--- src/rtl/vec_agg_sched.sv ---
// Three-input, four-output packet scheduler. Each output has a registered slot and a round-robin arbiter.
// Define VEC_AGG_SCHED_STATS_EN to add saturating per-output handshake counters (io_stat_count_k).

module vec_agg_lane #(
  parameter int RR_EN_RESET = 1
) (
  input  logic             clock,
  input  logic             reset,
  input  logic             flush,
  input  logic             outReady,
  input  logic [2:0]       req,
  input  logic [2:0][63:0] inPkt,
  output logic [2:0]       grant,
  output logic             outValid,
  output logic [63:0]      outPkt
`ifdef VEC_AGG_SCHED_STATS_EN
  ,
  output logic [15:0]      statCount
`endif
);
  localparam logic [1:0] PTR_RST = (RR_EN_RESET != 0) ? 2'd0 : 2'd2;

  logic [1:0] ptr;
  logic [1:0] gIdx;
  logic [2:0] sum;
  logic [1:0] idx;
  logic       found;
  logic       free;

  assign free = !outValid || outReady;

  // Search ptr, ptr+1, ptr+2 (mod 3); the first requester wins.
  always_comb begin
    grant = '0;
    gIdx  = ptr;
    found = 1'b0;
    sum   = '0;
    idx   = '0;
    if (reset && !flush && free) begin
      for (int off = 0; off < 3; off++) begin
        sum = {1'b0, ptr} + 3'(off);
        idx = (sum >= 3'd3) ? 2'(sum - 3'd3) : sum[1:0];
        if (!found && req[idx]) begin
          found      = 1'b1;
          grant[idx] = 1'b1;
          gIdx       = idx;
        end
      end
    end
  end

  always_ff @(posedge clock or negedge reset) begin
    if (!reset) begin
      outValid <= 1'b0;
      outPkt   <= '0;
      ptr      <= PTR_RST;
    end else if (flush) begin
      outValid <= 1'b0;
    end else if (found) begin
      outValid <= 1'b1;
      outPkt   <= inPkt[gIdx];
      ptr      <= (gIdx == 2'd2) ? 2'd0 : gIdx + 2'd1;
    end else if (outReady) begin
      outValid <= 1'b0;
    end
  end

`ifdef VEC_AGG_SCHED_STATS_EN
  // Counts handshakes even in a flush cycle; flush never clears the count.
  always_ff @(posedge clock or negedge reset) begin
    if (!reset)
      statCount <= '0;
    else if (outValid && outReady && statCount != 16'hFFFF)
      statCount <= statCount + 16'd1;
  end
`endif
endmodule

module vec_agg_sched #(
  parameter int DEST_LSB    = 0,
  parameter int RR_EN_RESET = 1
) (
  input  logic        clock,
  input  logic        reset,
  input  logic        io_in_valid_0,
  input  logic        io_in_valid_1,
  input  logic        io_in_valid_2,
  output logic        io_in_ready_0,
  output logic        io_in_ready_1,
  output logic        io_in_ready_2,
  input  logic [15:0] io_inPacket_tx_header_0,
  input  logic [15:0] io_inPacket_tx_header_1,
  input  logic [15:0] io_inPacket_tx_header_2,
  input  logic [15:0] io_inPacket_tx_addr_0,
  input  logic [15:0] io_inPacket_tx_addr_1,
  input  logic [15:0] io_inPacket_tx_addr_2,
  input  logic [31:0] io_inPacket_tx_data_0,
  input  logic [31:0] io_inPacket_tx_data_1,
  input  logic [31:0] io_inPacket_tx_data_2,
  output logic        io_out_valid_0,
  output logic        io_out_valid_1,
  output logic        io_out_valid_2,
  output logic        io_out_valid_3,
  input  logic        io_out_ready_0,
  input  logic        io_out_ready_1,
  input  logic        io_out_ready_2,
  input  logic        io_out_ready_3,
  output logic [15:0] io_outPacket_rx_header_0,
  output logic [15:0] io_outPacket_rx_header_1,
  output logic [15:0] io_outPacket_rx_header_2,
  output logic [15:0] io_outPacket_rx_header_3,
  output logic [15:0] io_outPacket_rx_addr_0,
  output logic [15:0] io_outPacket_rx_addr_1,
  output logic [15:0] io_outPacket_rx_addr_2,
  output logic [15:0] io_outPacket_rx_addr_3,
  output logic [31:0] io_outPacket_rx_data_0,
  output logic [31:0] io_outPacket_rx_data_1,
  output logic [31:0] io_outPacket_rx_data_2,
  output logic [31:0] io_outPacket_rx_data_3,
  input  logic        io_flush
`ifdef VEC_AGG_SCHED_STATS_EN
  ,
  output logic [15:0] io_stat_count_0,
  output logic [15:0] io_stat_count_1,
  output logic [15:0] io_stat_count_2,
  output logic [15:0] io_stat_count_3
`endif
);
  logic [2:0]            inValid;
  logic [2:0][15:0]      inHdr;
  logic [2:0][63:0]      inPkt;
  logic [2:0][1:0]       dest;
  logic [3:0][2:0]       reqMat;
  logic [3:0][2:0]       grantMat;
  logic [2:0]            inReady;
  logic [3:0]            outValid;
  logic [3:0]            outReady;
  logic [3:0][63:0]      outPkt;

  assign inValid  = {io_in_valid_2, io_in_valid_1, io_in_valid_0};
  assign inHdr    = {io_inPacket_tx_header_2, io_inPacket_tx_header_1, io_inPacket_tx_header_0};
  assign inPkt[0] = {io_inPacket_tx_header_0, io_inPacket_tx_addr_0, io_inPacket_tx_data_0};
  assign inPkt[1] = {io_inPacket_tx_header_1, io_inPacket_tx_addr_1, io_inPacket_tx_data_1};
  assign inPkt[2] = {io_inPacket_tx_header_2, io_inPacket_tx_addr_2, io_inPacket_tx_data_2};
  assign outReady = {io_out_ready_3, io_out_ready_2, io_out_ready_1, io_out_ready_0};

  // Each input requests exactly one output, so OR-ing the per-output grants is one-hot per input.
  always_comb begin
    inReady = '0;
    for (int i = 0; i < 3; i++) begin
      dest[i] = inHdr[i][DEST_LSB+1 -: 2];
      for (int k = 0; k < 4; k++) begin
        reqMat[k][i] = inValid[i] && (dest[i] == 2'(k));
        inReady[i]   = inReady[i] | grantMat[k][i];
      end
    end
  end

`ifdef VEC_AGG_SCHED_STATS_EN
  logic [3:0][15:0] statCount;
  assign {io_stat_count_3, io_stat_count_2, io_stat_count_1, io_stat_count_0} = statCount;
`endif

  for (genvar k = 0; k < 4; k++) begin : gLane
    vec_agg_lane #(.RR_EN_RESET(RR_EN_RESET)) uLane (
      .clock    (clock),
      .reset    (reset),
      .flush    (io_flush),
      .outReady (outReady[k]),
      .req      (reqMat[k]),
      .inPkt    (inPkt),
      .grant    (grantMat[k]),
      .outValid (outValid[k]),
      .outPkt   (outPkt[k])
`ifdef VEC_AGG_SCHED_STATS_EN
      ,
      .statCount(statCount[k])
`endif
    );
  end

  assign {io_in_ready_2, io_in_ready_1, io_in_ready_0} = inReady;
  assign {io_out_valid_3, io_out_valid_2, io_out_valid_1, io_out_valid_0} = outValid;
  assign {io_outPacket_rx_header_0, io_outPacket_rx_addr_0, io_outPacket_rx_data_0} = outPkt[0];
  assign {io_outPacket_rx_header_1, io_outPacket_rx_addr_1, io_outPacket_rx_data_1} = outPkt[1];
  assign {io_outPacket_rx_header_2, io_outPacket_rx_addr_2, io_outPacket_rx_data_2} = outPkt[2];
  assign {io_outPacket_rx_header_3, io_outPacket_rx_addr_3, io_outPacket_rx_data_3} = outPkt[3];
endmodule

--- config.mk ---
export PLATFORM = asap7
export DESIGN_NAME = vec_agg_sched
export DESIGN_NICKNAME = d
export VERILOG_FILES = /design/src/rtl/vec_agg_sched.sv
export SDC_FILE = /design/constraint.sdc
export NUM_CORES = 1
export LEC_CHECK = 0
export ABC_AREA = 1
export BUFFER_PORTS_ARGS = -buffer_cell BUFx2_ASAP7_75t_R
export CAP_MARGIN = 20
export CORE_UTILIZATION = 40
export CORNER = WC
export DETAILED_ROUTE_END_ITERATION = 12
export GPL_TIMING_DRIVEN = 0
export PLACE_DENSITY = 0.7
export SYNTH_ARGS = -nofsm -noshare
export SYNTH_HDL_FRONTEND = slang
export SYNTH_SLANG_ARGS = --single-unit
--- constraint.sdc ---
# times in ps, capacitances in fF
create_clock -name clock -period 695 [get_ports clock]
set_input_delay 69.5 -clock clock [delete_from_list [all_inputs] [get_ports clock]]
set_output_delay 69.5 -clock clock [all_outputs]
set_load 5 [all_outputs]
==> flow_summary_export.csv <==
group,metric,value,unit
status,status,"finished with violations",
status,violations,"negative setup slack",
job,drv_cap,0,
routing,drt_iter0_markers,425,
routing,m3_length,5880,um
timing,skew,10.3,ps
synth,ys_async_sr_fraction,100,%
timing,finalWorstSetupSlack,-7.12,ps
min_path,hold_depth,4,
final_layout,n_antenna_cell,0,
pwr,ir_drop,0.00230,V
floorplan,core_area,855,um^2
critical_path,path_cells,"BUFx3 -> XNOR2x2 -> NAND2x2 -> INVx2 -> NOR2x1 -> NOR3x1 -> AO21x1 -> OA21x2 -> BUFx12f -> AOI21x1 -> NAND2x1 -> BUFx3",
grt,grt_pass1_wl,17500,um
critical_path,cpMaxStageDelayCell,"DFFASRHQNx1",
clock_tree,clock-sinks,268,
critical_path,cp.required,626,ps
pwr,p_per_area,7240,nW/um^2
critical_path,start_kind,"flip-flop",
synth,synthesis.area,345,um^2
timing,slew_headroom,25.6,%
min_path,hp-start,"io_inPacket_tx_addr_1[13]",
timing,finalSetupViolations,1,
clock_tree,path_clk_slew,26,ps
grt,gr-usage-all-layers,14.7,%
critical_path,max_stage_delay,95,ps
clock_tree,cts_tree,"built",
clock_tree,cts_buffers,19,
pwr,p_leak,4240,nW
floorplan,ios,465,
critical_path,cp_max_fo,4,
timing,finalHoldViolations,0,
clock_tree,h-tree-depth,1,
synth,synth-main-ff-cell,"DFFASRHQNx1",
grt,overflow,0,
synth,synth.most_common_cell,"AOI21x1",
synth,synth_top_area_share,29.4,%
final_layout,fin_cells,4130,
routing,finalWirelength,12500,um
final_layout,multi_input_area,205,um^2
synth,seq_area_frac_synth,29.4,%
routing,route.m4.wl,1870,um
min_path,min_path_type,"in2reg",
min_path,min_to,"gLane[1].uLane.outPkt[45]$_DFFE_PN0P_",
routing,drc_errors,0,
clock_tree,clockBufferDepth,3,
routing,drt-m2-wl,4280,um
final_layout,n_fill_cell,4729,
routing,routedWlPerCell,3.02,um
grt,grt_max_degree,67,
final_layout,layout-drive-gt1-share,31.0,%
critical_path,reg2reg_to,"gLane[3].uLane.outPkt[41]$_DFFE_PN0P_",
timing,whs,1.99,ps
synth,yosys.area.top_type,"DFFASRHQNx1",
timing,fin_crit,702,ps
timing,final_max_slew_viol_count,0,
synth,ys_ff_latch,268,
floorplan,die_w,31.4,um
floorplan,rows,108,
critical_path,reg2regPathDepth,9,
critical_path,r2r_slack,13,ps
floorplan,dieArea,985,um^2
critical_path,endpoint_kind,"output port",
final_layout,area_growth,24.2,%
clock_tree,root_buffer,"BUFx8",
final_layout,nets,4051,
synth,syn_inst,2846,
synth,syn_area_per_cell,0.121,um^2
placement,dp_worst_setup_slack,-165,ps
routing,drtPass1Iterations,4,
placement,hpwl,9240,um
placement,dpl.cell_count,3843,
grt,grt_pass1_vias,27300,
synth,ys_types,36,
timing,tightest_slew,238,ps
floorplan,die_y,31.4,um
timing,fmax,1.42,GHz
synth,ys_warn_count,1,
critical_path,r2r-start,"gLane[3].uLane.outValid$_DFFE_PN0P_",
placement,gp_congestion,0.609,
placement,portBuffers,455,
final_layout,final_util,50.2,%
timing,rsz0062_at_grt,"yes",
floorplan,start_util,40.4,%
critical_path,critPathArrivalTime,633,ps
routing,vias,31000,
routing,via_per_inst,7.50,
synth,synth_common_cells,"AOI21x1, INVx1, NOR2x1, DFFASRHQNx1, OAI21x1",
timing,fin_crit_sh,101,%
final_layout,seq_area,102,um^2
synth,synth_area_leaders,"DFFASRHQNx1, AOI21x1, NOR2x1, OAI21x1, INVx1",
routing,ant_nets,0,
critical_path,crit_type,"reg2out",
critical_path,crit_top_cell,"BUFx3",
clock_tree,clock_latency,129,ps
## power breakdown
group / internal (mW) / switching [mW]
combinational: 0.698 / 1.41
clock: 0.164 / 0.144
sequential: 0.623 / 0.0666
## state kept, by name (all words and copies together) (netlist names)
name                  cells
gLane.uLane.outPkt      256
gLane.uLane.outValid      4
gLane.uLane.ptr           8
## how the worst max path moves through the flow
stage / from / end / slack (ps) / depth (start not counted)
floorplan: gLane[2].uLane.ptr[0]$_DFFE_PN0P_ / io_in_ready_1 / 62 / 12
finish: gLane[2].uLane.ptr[0]$_DFFE_PN0P_ / io_in_ready_1 / -7 / 12
global route: gLane[2].uLane.ptr[0]$_DFFE_PN0P_ / io_in_ready_1 / -25 / 11
CTS: gLane[2].uLane.ptr[0]$_DFFE_PN0P_ / io_in_ready_1 / -17 / 11
detailed placement: reset / gLane[3].uLane.outPkt[41]$_DFFE_PN0P_ / -165 / 11
global placement: reset / gLane[3].uLane.outPkt[41]$_DFFE_PN0P_ / -1117 / 11
## routing by layer
| layer | track usage (%) | up-vias | part of all wire, % |
|---|---|---|---|
| M1 | - | 10800 | - |
| M3 | 29.4 | 2646 | 47 |
| M7 | 0.107 | - | 0.080 |
| M6 | 0 | 2 | 0.048 |
| M2 | 33.1 | 17100 | 34 |
| M5 | 3.01 | 9 | 3.3 |
| M4 | 6.55 | 364 | 15 |
## critical path: cells and delay by family, from the launching register on
kind,cells,cell delay (ps)
flops,1,95
simple gates,4,100
xor+xnor,1,69
compound gates,3,103
buf+inv,4,131
## what timing repair did
item                                   CTS  global route
hold buffers                           196             7
setup endpoints to repair              201           175
setup buffers                           40            20
endpoints found under the hold margin  164             7
pin swaps                               28            18
## area by class of cell
cell class,instances,share of cell area [%]
buffer,211,4.18
clock buffer,27,1.61
clock inverter,4,0.0748
inverter,503,5.22
multi-input combinational,1856,47.9
sequential,268,23.7
tap,271,1.84
tie,268,2.73
timing repair buffer,722,12.8
## stage by stage
stage                     area (um^2)  power (mW)  setup TNS [ps]
after floorplan                   357        2.23               0
after global placement            398        2.70         -349222
after detailed placement          400        2.71          -17163
after CTS                         426        3.07           -30.2
after global routing              429        3.20           -53.3
final                             429        3.11           -7.12
## cells by family after synthesis
| group | synth area share (%) |
|---|---|
| AOI/OAI and AO/OA | 37.5 |
| and+or+nand+nor | 21.3 |
| buffers and inverters | 11.5 |
| DFF | 29.4 |
| xor gates and xnor gates | 0.279 |
| other | 0.0127 |
## layout by cell type (no fill, tap or decap), types with 5 or more instances in the layout
master / synthesis / routed
BUFx2: 154 / 829
AOI21x1: 751 / 751
INVx1: 493 / 482
NOR2x1: 372 / 359
DFFASRHQNx1: 268 / 268
TIEHIx1: 1 / 268
OAI21x1: 222 / 222
AND2x2: 169 / 168
NAND2x1: 139 / 131
AOI211x1: 65 / 65
BUFx3: 40 / 61
NAND3x1: 56 / 55
AO21x1: 21 / 21
BUFx6f: 7 / 18
INVx2: 9 / 17
BUFx16f: 0 / 16
NOR2x2: 2 / 15
BUFx4f: 9 / 14
NAND2x2: 3 / 11
NOR3x1: 10 / 10
AOI22x1: 10 / 10
OA21x2: 7 / 7
INVx3: 1 / 5
BUFx5: 5 / 5
BUFx10: 0 / 5
Power figures use the tool's default switching activity.
